[src/rtl/hazard_pkg.sv]
// Shared definitions for the pipeline stall/flush sequencer:
// FSM state encoding, the hard-wired zero register and the default
// data-memory timeout.
package hazard_pkg;

   typedef enum logic [1:0] {
      RUN        = 2'd0,
      LOAD_STALL = 2'd1,
      MEM_WAIT   = 2'd2,
      FLUSH      = 2'd3
   } hz_state_e;

   // $0 is never a real dependency: loads into it are discarded.
   localparam logic [4:0] REG_ZERO = 5'd0;

   // Consecutive dmem_busy cycles tolerated before mem_timeout is raised.
   localparam int MEM_TIMEOUT_DEFAULT = 64;

endpackage : hazard_pkg

[src/rtl/hazard_detect.sv]
// Load-use hazard compare between the load in EX and the operands read
// by the instruction in ID. Purely combinational so the same compare can
// be reused by the forwarding unit.
module hazard_detect
   import hazard_pkg::*;
(
   input  logic       ex_memRead,
   input  logic [4:0] ex_rt,
   input  logic [4:0] id_rs,
   input  logic [4:0] id_rt,
   input  logic       id_use_rs,
   input  logic       id_use_rt,
   output logic       hz
);

   logic rs_match;
   logic rt_match;

   // A hazard needs a real (non-$0) load target that ID actually reads.
   always_comb begin
      rs_match = id_use_rs && (id_rs == ex_rt);
      rt_match = id_use_rt && (id_rt == ex_rt);
      hz       = ex_memRead && (ex_rt != REG_ZERO) && (rs_match || rt_match);
   end

endmodule : hazard_detect

[src/rtl/pipeline_hazard_ctrl.sv]
// Central stall/flush sequencer for the 5-stage pipeline.
// One prioritised FSM (RUN, LOAD_STALL, MEM_WAIT, FLUSH) produces every
// hold/flush/bubble control; outputs are combinational from state and
// current inputs. Priority: dmem_busy > ex_redirect > load-use > id_jump.
// Optional statistics counters are built when HAZARD_STATS_EN is defined.
module pipeline_hazard_ctrl
   import hazard_pkg::*;
#(
   parameter int LOAD_STALL_CYCLES = 1,                    // legal 1..3
   parameter int MEM_TIMEOUT       = MEM_TIMEOUT_DEFAULT,
   parameter int CNT_W             = 32
)
(
   input  logic       Clk,
   input  logic       reset,
   input  logic [4:0] id_rs,
   input  logic [4:0] id_rt,
   input  logic       id_use_rs,
   input  logic       id_use_rt,
   input  logic       id_jump,
   input  logic       ex_memRead,
   input  logic [4:0] ex_rt,
   input  logic       ex_redirect,
   input  logic       dmem_busy,
   output logic       pc_stall,
   output logic       if_id_stall,
   output logic       if_id_flush,
   output logic       id_exe_stall,
   output logic       id_exe_empty,
   output logic       exe_mem_stall,
   output logic       mem_timeout
`ifdef HAZARD_STATS_EN
   ,
   output logic [CNT_W-1:0] stat_stall_cyc,
   output logic [CNT_W-1:0] stat_flush_cnt,
   output logic [CNT_W-1:0] stat_loaduse_cnt
`endif
);

   localparam int LS_W = 2;
   localparam int WC_W = $clog2(MEM_TIMEOUT + 1);

   hz_state_e        state_q, state_nxt;
   logic [LS_W-1:0]  ls_cnt_q, ls_cnt_nxt;
   logic [WC_W-1:0]  wait_cnt_q, wait_cnt_nxt, busy_cyc;
   logic             to_q, to_hit;
   logic             hz, go_run, go_ls, loaduse_evt;
   logic             pc_c, ifs_c, iff_c, ies_c, iee_c, ems_c;

   hazard_detect u_hazard_detect (
      .ex_memRead (ex_memRead),
      .ex_rt      (ex_rt),
      .id_rs      (id_rs),
      .id_rt      (id_rt),
      .id_use_rs  (id_use_rs),
      .id_use_rt  (id_use_rt),
      .hz         (hz)
   );

   // Ordinal of the current busy cycle in this run (1 = first), saturating.
   always_comb begin
      busy_cyc = WC_W'(1);
      if (state_q == MEM_WAIT) begin
         if (wait_cnt_q >= WC_W'(MEM_TIMEOUT)) busy_cyc = WC_W'(MEM_TIMEOUT);
         else                                  busy_cyc = wait_cnt_q + WC_W'(1);
      end
   end

   // Next state and un-gated controls. A pending ls_cnt after MEM_WAIT means
   // the interrupted load-use stall resumes instead of normal RUN rules.
   always_comb begin
      state_nxt    = state_q;
      ls_cnt_nxt   = ls_cnt_q;
      wait_cnt_nxt = wait_cnt_q;
      go_run       = 1'b0;
      go_ls        = 1'b0;
      loaduse_evt  = 1'b0;
      to_hit       = 1'b0;
      pc_c         = 1'b0;
      ifs_c        = 1'b0;
      iff_c        = 1'b0;
      ies_c        = 1'b0;
      iee_c        = 1'b0;
      ems_c        = 1'b0;

      if (dmem_busy) begin
         pc_c         = 1'b1;
         ifs_c        = 1'b1;
         ies_c        = 1'b1;
         ems_c        = 1'b1;
         state_nxt    = MEM_WAIT;
         wait_cnt_nxt = busy_cyc;
         to_hit       = (busy_cyc >= WC_W'(MEM_TIMEOUT));
      end else begin
         wait_cnt_nxt = '0;
         case (state_q)
            FLUSH: begin
               iee_c     = 1'b1;
               state_nxt = RUN;
            end
            LOAD_STALL: go_ls = 1'b1;
            MEM_WAIT: begin
               if (ls_cnt_q != '0) go_ls  = 1'b1;
               else                go_run = 1'b1;
            end
            default: go_run = 1'b1;
         endcase
      end

      if (go_ls) begin
         pc_c       = 1'b1;
         ifs_c      = 1'b1;
         iee_c      = 1'b1;
         ls_cnt_nxt = ls_cnt_q - LS_W'(1);
         state_nxt  = (ls_cnt_q == LS_W'(1)) ? RUN : LOAD_STALL;
      end

      if (go_run) begin
         state_nxt = RUN;
         if (ex_redirect) begin
            iff_c     = 1'b1;
            iee_c     = 1'b1;
            state_nxt = FLUSH;
         end else if (hz) begin
            pc_c        = 1'b1;
            ifs_c       = 1'b1;
            iee_c       = 1'b1;
            loaduse_evt = 1'b1;
            if (LOAD_STALL_CYCLES > 1) begin
               state_nxt  = LOAD_STALL;
               ls_cnt_nxt = LS_W'(LOAD_STALL_CYCLES - 1);
            end
         end else if (id_jump) begin
            iff_c = 1'b1;
         end
      end
   end

   // Reset overrides the outputs immediately, without waiting for a clock.
   always_comb begin
      if (!reset) begin
         pc_stall      = 1'b1;
         if_id_stall   = 1'b0;
         if_id_flush   = 1'b1;
         id_exe_stall  = 1'b0;
         id_exe_empty  = 1'b1;
         exe_mem_stall = 1'b0;
         mem_timeout   = 1'b0;
      end else begin
         pc_stall      = pc_c;
         if_id_stall   = ifs_c;
         if_id_flush   = iff_c;
         id_exe_stall  = ies_c;
         id_exe_empty  = iee_c;
         exe_mem_stall = ems_c;
         mem_timeout   = to_q | to_hit;
      end
   end

   // State, counters and the sticky timeout flag.
   always_ff @(posedge Clk or negedge reset) begin
      if (!reset) begin
         state_q    <= RUN;
         ls_cnt_q   <= '0;
         wait_cnt_q <= '0;
         to_q       <= 1'b0;
      end else begin
         state_q    <= state_nxt;
         ls_cnt_q   <= ls_cnt_nxt;
         wait_cnt_q <= wait_cnt_nxt;
         to_q       <= to_q | to_hit;
      end
   end

`ifdef HAZARD_STATS_EN
   // Event counters; they wrap naturally at 2^CNT_W.
   always_ff @(posedge Clk or negedge reset) begin
      if (!reset) begin
         stat_stall_cyc   <= '0;
         stat_flush_cnt   <= '0;
         stat_loaduse_cnt <= '0;
      end else begin
         if (pc_stall)    stat_stall_cyc   <= stat_stall_cyc + CNT_W'(1);
         if (if_id_flush) stat_flush_cnt   <= stat_flush_cnt + CNT_W'(1);
         if (loaduse_evt) stat_loaduse_cnt <= stat_loaduse_cnt + CNT_W'(1);
      end
   end
`else
   // CNT_W only sizes the statistics counters; tie it off in the base build.
   logic unused_cnt_w;
   assign unused_cnt_w = (CNT_W > 0);
`endif

endmodule : pipeline_hazard_ctrl

[config.mk]
export PLATFORM = ihp-sg13g2
export DESIGN_NAME = pipeline_hazard_ctrl
export DESIGN_NICKNAME = d
export VERILOG_FILES = /design/src/rtl/hazard_pkg.sv /design/src/rtl/hazard_detect.sv /design/src/rtl/pipeline_hazard_ctrl.sv
export SDC_FILE = /design/constraint.sdc
export NUM_CORES = 1
export LEC_CHECK = 0
export BUFFER_PORTS_ARGS = -buffer_cell sg13g2_buf_2
export CAP_MARGIN = 30
export CELL_PAD_IN_SITES_DETAIL_PLACEMENT = 0
export CELL_PAD_IN_SITES_GLOBAL_PLACEMENT = 1
export CORE_MARGIN = 20
export CORE_UTILIZATION = 35
export CTS_CLUSTER_DIAMETER = 100
export DETAILED_ROUTE_END_ITERATION = 8
export MAX_ROUTING_LAYER = Metal4
export PLACE_DENSITY = 0.79
export SYNTH_ARGS = -nofsm -noshare
export SYNTH_HDL_FRONTEND = slang
export SYNTH_SLANG_ARGS = --single-unit
[constraint.sdc]
create_clock -name Clk -period 0.85 [get_ports Clk]
set_clock_uncertainty 0.1 [all_clocks]
set_input_delay 0.0425 -clock Clk [delete_from_list [all_inputs] [get_ports Clk]]
set_output_delay 0.0425 -clock Clk [all_outputs]
set_load 0.03 [all_outputs]
-- After elaboration in Yosys (flattened, before gate mapping)
Cells that the tools add are included.
- magnitude comparators: 2
- reduce and logical (&&, ||, !) cells: 9
- equal/unequal tests: 6
- multiply operators: 0
- multiplexer cells: 37
- bitwise operators: 1
- shift-type cells: 0
- add/subtract/negate cells: 2
- div/mod/pow operators: 0
- operators with widths (kind ; number):
    $mux 1 ; 27
    $mux 7 ; 3
    $ge 7x7->1 const B ; 2
    $eq 5x5->1 ; 2
    $mux 2 ; 5
    $add 7x1->7 const B ; 1
    $reduce_bool 5->1 ; 1
    $eq 2x1->1 const B ; 2
    $eq 2x2->1 const B ; 2
    $logic_and 1x1->1 ; 4
    $pmux 1 s2 ; 2
    $reduce_bool 4->1 ; 1
    $reduce_bool 2->1 ; 1
    $reduce_or 2->1 ; 1
    $sub 2x1->2 const B ; 1
    $logic_or 1x1->1 ; 1
    $or 1x1->1 ; 1
- memories: 0
- bits in registers: 12
- latch bits: 0
- memory bits (read-only): 0
- word-level logic and storage cells: 61
- output and inout bits: 7
- memory bits (writable): 0
- input port bits: 23

-- Longest topological paths before layout
Gate-level depths: netlist of run 1.
- depth after elaboration: 9
- gate-level depth with buffers: 6

-- Modules after synthesis
A second synthesis of run 1 with hierarchy kept.
- cell total of the unflattened synthesis: 96
- area, all modules: 1489.6 sq um
- by module, submodules not included (module ; seq. area each (sq um) ; cells an instance ; instances ; area each (sq um)):
    pipeline_hazard_ctrl ; 587.9 ; 79 ; 1 ; 1248.3
    hazard_detect ; 0.0 ; 17 ; 1 ; 241.3

-- Worst setup path before layout of run 1
Ideal clock, no wire load.
- path kind: register to output
- from: register ls_cnt_q[1]
- to: output if_id_stall
- required time: 0.707 ns
- data arrival time: 0.776 ns
- path slack: -0.069 ns
- cell stages (with the launch flop): 5
- cells stage by stage: dfrbpq_1 > o21ai_1 > nand2_2 > or4_1 > a21oi_2
- cells in the longest elaborated chain, start to end: 9
- elaborated cells on any way between the ends: 12
- ends and longest elaborated chain (item ; line ; source):
    start: declaration ; pipeline_hazard_ctrl.sv:44 ; logic [LS_W-1:0] ls_cnt_q, ls_cnt_nxt;
    start signal: assignment ; pipeline_hazard_ctrl.sv:169 ; ls_cnt_q <= ls_cnt_nxt;
    $reduce_bool 2->1 (*) ; pipeline_hazard_ctrl.sv:103 ; if (ls_cnt_q != '0) go_ls = 1'b1;
    $mux 1 ; pipeline_hazard_ctrl.sv:103 ;
    $pmux 1 s2 ; pipeline_hazard_ctrl.sv:96 ; case (state_q)
    $mux 1 ; pipeline_hazard_ctrl.sv:86 ; if (dmem_busy) begin
    $mux 1 ; pipeline_hazard_ctrl.sv:110 ; if (go_ls) begin
    $mux 1 ; pipeline_hazard_ctrl.sv:124 ; end else if (hz) begin
    $mux 1 ; pipeline_hazard_ctrl.sv:120 ; if (ex_redirect) begin
    $mux 1 (*) ; pipeline_hazard_ctrl.sv:118 ; if (go_run) begin
    $mux 1 (*) ; pipeline_hazard_ctrl.sv:141 ; if (!reset) begin
    end: declaration ; pipeline_hazard_ctrl.sv:26 ; output logic if_id_stall,
Mark *: on every way between the ends. The rest lies on a longest branch, timed or not.

-- Worst setup path in the final report of run 1
- from: register ls_cnt_q[0]
- to: output if_id_flush
- cells in the longest elaborated chain, start to end: 6
- ends and longest elaborated chain (item ; line ; source):
    $reduce_bool 2->1 ; pipeline_hazard_ctrl.sv:103 ;
    $mux 1 ; pipeline_hazard_ctrl.sv:103 ;
    $pmux 1 s2 ; pipeline_hazard_ctrl.sv:96 ;
    $mux 1 ; pipeline_hazard_ctrl.sv:86 ;
    $mux 1 ; pipeline_hazard_ctrl.sv:118 ;
    $mux 1 ; pipeline_hazard_ctrl.sv:141 ;
    end: declaration ; pipeline_hazard_ctrl.sv:27 ; output logic if_id_flush,
No other way between the ends.

==> results of run 1 <==
metrics by stage:
| step | hold WS (ns) | setup TNS [ns] | total power [mW] | cell area [sq um] |
|---|---|---|---|---|
| 4_1_cts | 0.0230 | -1.79 | 1.70 | 2050 |
| 3_5_place_dp | 0.172 | -1.05 | 1.45 | 1910 |
| 5_1_grt | 0.0437 | -2.64 | 1.97 | 2150 |
| 2_1_floorplan | 0.0395 | -0.0723 | 1.24 | 1490 |
| 3_3_place_gp | 0.165 | -0.872 | 1.44 | 1910 |
| 6_report | 0.0400 | -1.71 | 1.86 | 2150 |
worst max-delay path, stage by stage (launching register included):
cell	delay, ns
dfrbpq_2	0.20
o21ai_1	0.12
nand2_2	0.08
buf_2	0.09
o21ai_1	0.09
o21ai_1	0.10
nor2_2	0.10
buf_8	0.10
cell type report:
cell class / instances / area [sq um]
fillers: 231 / 1710
repair buffers: 63 / 628
flip-flops and latches: 12 / 595
clock buffers: 4 / 34.5
inverters: 8 / 49.0
multi-input cells: 75 / 847
synth_stat cells, drive strengths merged:
cell,number
nand2,7
inv,8
a21o,1
xor2,11
nor4,2
a221oi,1
buf,3
a21oi,5
nand3,4
or4,2
a22oi,3
nor2,10
and4,1
dfrbpq,12
nor3,3
or2,3
nor2b,2
o21ai,14
and2,2
xnor2,4
worst paths after layout:
kind	end
setup / recovery	if_id_flush
hold / removal	state_q[0]$_DFF_PN0_
setup reg to reg	ls_cnt_q[0]$_DFFE_PN0P_
hold reg to reg	to_q$_DFF_PN0_
max in group asynchronous	wait_cnt_q[1]$_DFF_PN0_
min in group asynchronous	wait_cnt_q[6]$_DFF_PN0_
logic make-up (layout without fill, tap and decap cells):
kind of cell,after synthesis,after routing
simple gates,36,36
compound gates,24,24
xor+xnor,15,15
flops,12,12
buf+inv,11,75
power breakdown:
group	internal, mW	switching, mW
Sequential	0.866	0.0303
Combinational	0.386	0.382
Clock	0.0836	0.111
timing repair:
item                                    in CTS  in global routing
hold buffers                                 1                  0
setup buffers                                6                  6
pin swaps                                    8                 11
resized for setup                           12                 17
endpoints found under the setup margin      10                 15
endpoints found under the hold margin        1                  0
registers in the layout, summed over array words and instances, names as in the netlist:
name	count
ls_cnt_q	2
state_q	2
to_q	1
wait_cnt_q	7
metal layers:
metal   vias to the layer above  routed length (um)  global-route usage (%)
Metal5                        -                   0                       -
Metal4                        0                  34                       0
Metal3                       10                1660                    7.64
Metal2                      407                2000                    12.4
Metal1                      472                   -                       -
==> qor.csv, run 1 <==
metric;value;unit
status;finished, violations left;
violations;setup timing;
synth_xor_area_share;15.0;%
synthSimpleGateAreaFrac;23.5;%
max_cap_viol_count;0;
ys_types;23;
startpoint_type;register;
die_y;104;um
drt-pass1-iter-count;4;
synth_nets;121;
cp.required;0.71;ns
rr_startpoint;ls_cnt_q[0]$_DFFE_PN0P_;
clock.fmax;844;MHz
cp_max_fo;3;
min_from;dmem_busy;
muxShareOfSynthArea;0;%
finalSetupViolations;12;
antenna_left;0;
grt_pass1_wl;5.79;mm
post-dp-hpwl;2.88;mm
period_minus_slack;1.18;ns
path_clk_slew;0.06;ns
drv_slew;0;
totalWireLength;3.70;mm
hold_depth;3;
final_util;55.8;%
grt_max_degree;8;
viasPerCell;5.49;
leakagePower;119;nW
num_vias;889;
drtIter0Drc;35;
synthCells;98;
clock_path_buffers;2;
drc_errors;0;
overflow;0;
place.gp.congestion;0.735;
clock_latency;0.17;ns
relSlewSlack;92.5;%
cts_buffers;3;
layout_common_cells;35 x buf_2, 23 x buf_1, 14 x o21ai_1;
cp-end-kind;output pin;
core_area;3860;sq um
syn_to_final_growth;48.4;%
cts_tree;done;
period_share;139;%
reg2reg_slack;-0.08;ns
worst-setup-path-type;reg2out;
layout_commonest_cell;buf_2;
antenna_cells;0;
setup_slack;-0.334;ns
rr_worst_depth;7;
synth_comb_area_leader;simple AND/OR/NAND/NOR gates;
grt_usage;6.78;%
post_layout_nonfiller_instances;162;
nWellTaps;0;
grt_antenna_before_repair;0;
hp-class;in2reg;
startpoint;ls_cnt_q[0]$_DFFE_PN0P_;
ios;30;
synth.top_cell.area_share;40.5;%
nets;186;
synth_seq_cells;12;
yosys.area.top_type;dfrbpq_1;
grt_setup_unrepaired;true;
drive_gt1_share;40.7;%
power.density;863;nW/um^2
syn-mean-instance-area;14.8;sq um
max-vdd-ir-drop;9.37;mV
clock_sinks;12;
start_util;37.6;%
std_cell_rows;16;
synth_compound_area_share;16.4;%
cp.arrival;1.04;ns
dieWidth;104;um
syn_area;1450;sq um
max_slew.worst_pin.slew;0.187;ns
grt_pass1_vias;931;
synth_area_leaders;dfrbpq_1 41%, xor2_1 11%, o21ai_1 8.8%;
fp.dieArea;10900;sq um
root_buffer;buf_2;
dp.cells;149;
wl_per_cell;22.9;um
htree_levels;1;
io_buffers;29;
hold_viol;0;
drv_fanout;0;
ys_seq_area_share;40.5;%
yosysWarnings;1;
pre_cts_ws;-0.204;ns
Power figures use the tool's default switching activity.
==> run 2, diff against run 1 <==
CORE_MARGIN = default   (was 20)
==> run 2 against run 1 <==
  * The run still ends with setup timing unresolved
  * Die area fell by 9.3%
  * Clock power barely moved
  * Fmax rose by 2.5%
  * Utilization rose by 0.85 points
  * Highest routed layer unchanged
==> qor.csv, run 2 (same netlist as run 1, synthesis figures left out) <==
metric;value;unit
status;finished, violations left;
violations;setup timing;
die_y;99.4;um
top_regs;wait_cnt_q: 7 flops, ls_cnt_q: 2 flops, state_q: 2 flops;
io_buffers;29;
fp.dieArea;9880;sq um
max-vdd-ir-drop;2.17;mV
dieWidth;99.4;um
clock_sinks;12;
drv_slew;0;
top_register;wait_cnt_q;
period_minus_slack;1.16;ns
max_cap_viol_count;0;
nWellTaps;0;
drive_gt1_share;39.6;%
pre_cts_ws;-0.219;ns
setup_slack;-0.306;ns
largest_reg_flops;7;
drv_fanout;0;
viasPerCell;5.48;
ios;30;
worst-setup-path-type;reg2out;
place.gp.congestion;0.716;
cts_tree;done;
final_util;56.6;%
std_cell_rows;16;
drt-pass1-iter-count;4;
area.sequential;593;sq um
startpoint_type;register;
htree_levels;1;
antenna_cells;0;
hold_viol;0;
clock_latency;0.17;ns
period_share;136;%
antenna_left;0;
drc_errors;0;
hold_slack;0.0311;ns
nets;183;
layout_commonest_cell;buf_2;
num_vias;872;
root_buffer;buf_2;
grt_usage;7.32;%
wl_per_cell;21.8;um
cp_max_fo;3;
grt_antenna_before_repair;0;
grt_max_degree;9;
grt_pass1_vias;962;
grt_pass1_wl;5.66;mm
cp-end-kind;output pin;
n_fill_cell;224;
cp.required;0.71;ns
relSlewSlack;94.3;%
max_slew.worst_pin.slew;0.143;ns
leakagePower;120;nW
start_util;37.6;%
clock.fmax;865;MHz
layout_common_cells;33 x buf_2, 19 x buf_1, 14 x o21ai_1;
cp.arrival;1.01;ns
path_clk_slew;0.06;ns
drtIter0Drc;57;
multi_input_area;838;sq um
grt_setup_unrepaired;true;
dp.cells;148;
clock_path_buffers;2;
overflow;0;
hp-class;in2reg;
post-dp-hpwl;2.73;mm
power.density;883;nW/um^2
totalWireLength;3.47;mm
finalSetupViolations;11;
post_layout_nonfiller_instances;159;
syn_to_final_growth;50.6;%
power;1.93;mW
core_area;3860;sq um
cts_buffers;3;
[run 2: timing repair]
action	CTS	global route
pin swaps	12	15
setup buffers	9	3
endpoints found under the hold margin	1	0
hold buffers	1	0
gates resized for setup	19	12
endpoints found under the setup margin	11	16
[run 2: area by class of cell]
| type | instances | area share [%] |
|---|---|---|
| timing repair buffer | 60 | 30.8 |
| inverter | 8 | 2.16 |
| clock buffer | 4 | 1.58 |
| sequential | 12 | 27.1 |
| multi-input combinational | 75 | 38.3 |
[run 2: per-layer routing]
| layer | vias up | wire, um | GRT usage [%] | share of wire [%] |
|---|---|---|---|---|
| Metal5 | - | 0 | - | 0 |
| Metal4 | 0 | 37 | 0 | 1.1 |
| Metal3 | 10 | 1610 | 8.62 | 46 |
| Metal2 | 395 | 1820 | 12.9 | 53 |
| Metal1 | 467 | - | - | - |
[run 2: power by group]
group / internal (mW) / switching [mW]
Sequential: 0.865 / 0.0375
Combinational: 0.464 / 0.371
Clock: 0.0837 / 0.110
Total: 1.41 / 0.518
[run 2: worst paths after layout]
| path | to | from | slack, ns | cells after the start |
|---|---|---|---|---|
| setup / recovery | id_exe_empty | ls_cnt_q[0]$_DFFE_PN0P_ | -0.31 | 7 |
| hold / removal | state_q[0]$_DFF_PN0_ | dmem_busy | 0.03 | 3 |
| setup reg to reg | state_q[1]$_DFF_PN0_ | ls_cnt_q[0]$_DFFE_PN0P_ | -0.15 | 7 |
| hold reg to reg | to_q$_DFF_PN0_ | to_q$_DFF_PN0_ | 0.22 | 1 |
| max in group asynchronous | wait_cnt_q[5]$_DFF_PN0_ | reset | 0.45 | 2 |
| min in group asynchronous | wait_cnt_q[0]$_DFF_PN0_ | reset | 0.15 | 2 |
[run 2: per-stage QoR]
step / setup TNS, ns / area, sq um
6_report: -1.91 / 2190
5_1_grt: -2.74 / 2190
4_1_cts: -2.01 / 2140
3_5_place_dp: -1.11 / 1900
3_3_place_gp: -0.843 / 1900
2_1_floorplan: -0.0723 / 1490
[run 2: worst max-delay path, stage by stage (launching register included)]
cell and delay (ns):
dfrbpq_2 0.21, o21ai_1 0.14, nand2_2 0.09, buf_2 0.09, nor2_2 0.05, o21ai_1 0.06
a21o_1 0.14, buf_8 0.09
==> run 3, diff against run 2 <==
MAX_ROUTING_LAYER = default   (was Metal4)
==> run 3 against run 2 <==
  * The flow still finishes with violations (setup timing)
  * Register-to-register slack hardly changed
  * Clock power about the same
  * Highest routed layer unchanged
  * Combinational power is essentially flat
  * Setup slack better by 0.0047 ns
  * Sequential cell count unchanged
  * Total power about the same
==> qor.csv, run 3 (same netlist as run 1, synthesis figures left out) <==
metric;value;unit
layout_commonest_cell;buf_2;
drv_fanout;0;
setup_tns;-1.86;ns
max_cap_viol_count;0;
grt_setup_unrepaired;true;
antenna_cells;0;
path_clk_slew;0.06;ns
fp.dieArea;9880;sq um
startpoint_type;register;
leakagePower;120;nW
seqPwrFrac;46.8;%
period_minus_slack;1.15;ns
grt_usage;5.26;%
drt-pass1-iter-count;2;
grt_antenna_before_repair;0;
crit_top_cell;o21ai_1;
p_switching;517;uW
cp_max_fo;3;
root_buffer;buf_2;
htree_levels;1;
largest_reg_flops;7;
post_layout_nonfiller_instances;159;
antenna_left;0;
cp.arrival;1.01;ns
setup_slack;-0.301;ns
grt_pass1_wl;5.64;mm
drtIter0Drc;64;
post-dp-hpwl;2.73;mm
final_util;56.6;%
std_cell_rows;16;
cp-end-kind;output pin;
clock_path_buffers;2;
ios;30;
num_vias;856;
max-vdd-ir-drop;2.17;mV
switching_share;26.8;%
drv_slew;0;
layout_common_cells;33 x buf_2, 19 x buf_1, 14 x o21ai_1;
hold_viol;0;
dieWidth;99.4;um
top_regs;wait_cnt_q: 7 flops, ls_cnt_q: 2 flops, state_q: 2 flops;
hp-class;in2reg;
die_y;99.4;um
syn_to_final_growth;50.6;%
relSlewSlack;94.2;%
drc_errors;0;
clock.fmax;869;MHz
combPwrFrac;43.4;%
nets;183;
place.gp.congestion;0.571;
worst-setup-path-type;reg2out;
cp_slowest_cell;dfrbpq_2;
core_area;3860;sq um
grt_pass1_vias;948;
start_util;37.6;%
drive_gt1_share;39.6;%
viasPerCell;5.38;
nWellTaps;0;
violations;setup timing;
critPathMaxStageDelay;0.21;ns
cts_buffers;3;
top_register;wait_cnt_q;
pwr-share-clk;9.8;%
clock_sinks;12;
max_slew.worst_pin.slew;0.145;ns
overflow;0;
p_int;1.41;mW
cp.required;0.71;ns
finalSetupViolations;11;
status;finished, violations left;
period_share;135;%
power.density;883;nW/um^2
cp_cell_sequence;o21ai_1 -> nand2_2 -> buf_2 -> nor2_2 -> o21ai_1 -> a21o_1 -> buf_8;
cts_tree;done;
clock_latency;0.16;ns
wl_per_cell;22.0;um
grt_max_degree;9;
io_buffers;29;
totalWireLength;3.50;mm
dp.cells;148;
## run 3: cell counts in the layout (fill, tap and decap cells not counted)
No cell type changed its count.
## run 3: metal layers
metal   global-route usage, %  wire length [um]  part of all wire (%)  vias to the layer above
Metal1                      -                 -                     -                      464
Metal5                      0                 0                     0                        -
Metal3                   8.62              1600                    46                        6
Metal4                      0                34                  0.97                        0
Metal2                   12.9              1860                    53                      386
## run 3: critical path: cells and delay by family (launching register included)
kind                   cells  cell delay, ns
AOI/OAI and AO/OA          3            0.33
and+or+nand+nor            2            0.13
buffers and inverters      2            0.18
DFF                        1            0.21
## run 3: final cells by class
| class | instances | area (sq um) |
|---|---|---|
| clock buffers | 4 | 34.5 |
| fillers | 224 | 1670 |
| multi-input cells | 75 | 838 |
| flip-flops and latches | 12 | 593 |
| repair buffers | 60 | 673 |
| inverters | 8 | 47.2 |
## run 3: timing repair
item / 4_1_cts / 5_1_grt
hold buffers: 1 / 0
endpoints found under the hold margin: 1 / 0
setup buffers: 9 / 3
pin swaps: 12 / 15
endpoints found under the setup margin: 11 / 16
gates resized for setup: 19 / 12
## run 3: power groups by stage
stage | Combinational [mW] | Clock (mW) | Sequential (mW)
3_3_place_gp | 0.535 | 0 | 0.905
6_report | 0.837 | 0.190 | 0.902
2_1_floorplan | 0.316 | 0 | 0.928
4_1_cts | 0.792 | 0.198 | 0.900
3_5_place_dp | 0.545 | 0 | 0.907
5_1_grt | 0.901 | 0.220 | 0.904
## run 3: worst paths after layout
check / from / end / slack [ns] / depth (start not counted)
max in group asynchronous: reset / wait_cnt_q[5]$_DFF_PN0_ / 0.45 / 2
min in group asynchronous: reset / wait_cnt_q[0]$_DFF_PN0_ / 0.15 / 2
worst min register to register: to_q$_DFF_PN0_ / to_q$_DFF_PN0_ / 0.22 / 1
worst max register to register: ls_cnt_q[0]$_DFFE_PN0P_ / state_q[1]$_DFF_PN0_ / -0.15 / 7
worst min-delay path: dmem_busy / state_q[0]$_DFF_PN0_ / 0.04 / 3
worst max-delay path: ls_cnt_q[0]$_DFFE_PN0P_ / id_exe_empty / -0.30 / 7
## run 3: through the flow
step	hold slack [ns]	worst slack, ns	total power, mW	cell area [sq um]
after floorplan	0.0395	-0.0386	1.24	1490
after global placement	0.165	-0.182	1.44	1900
after detailed placement	0.173	-0.219	1.45	1900
after CTS	0.0301	-0.299	1.89	2140
after global routing	0.0413	-0.387	2.03	2190
final	0.0386	-0.301	1.93	2190
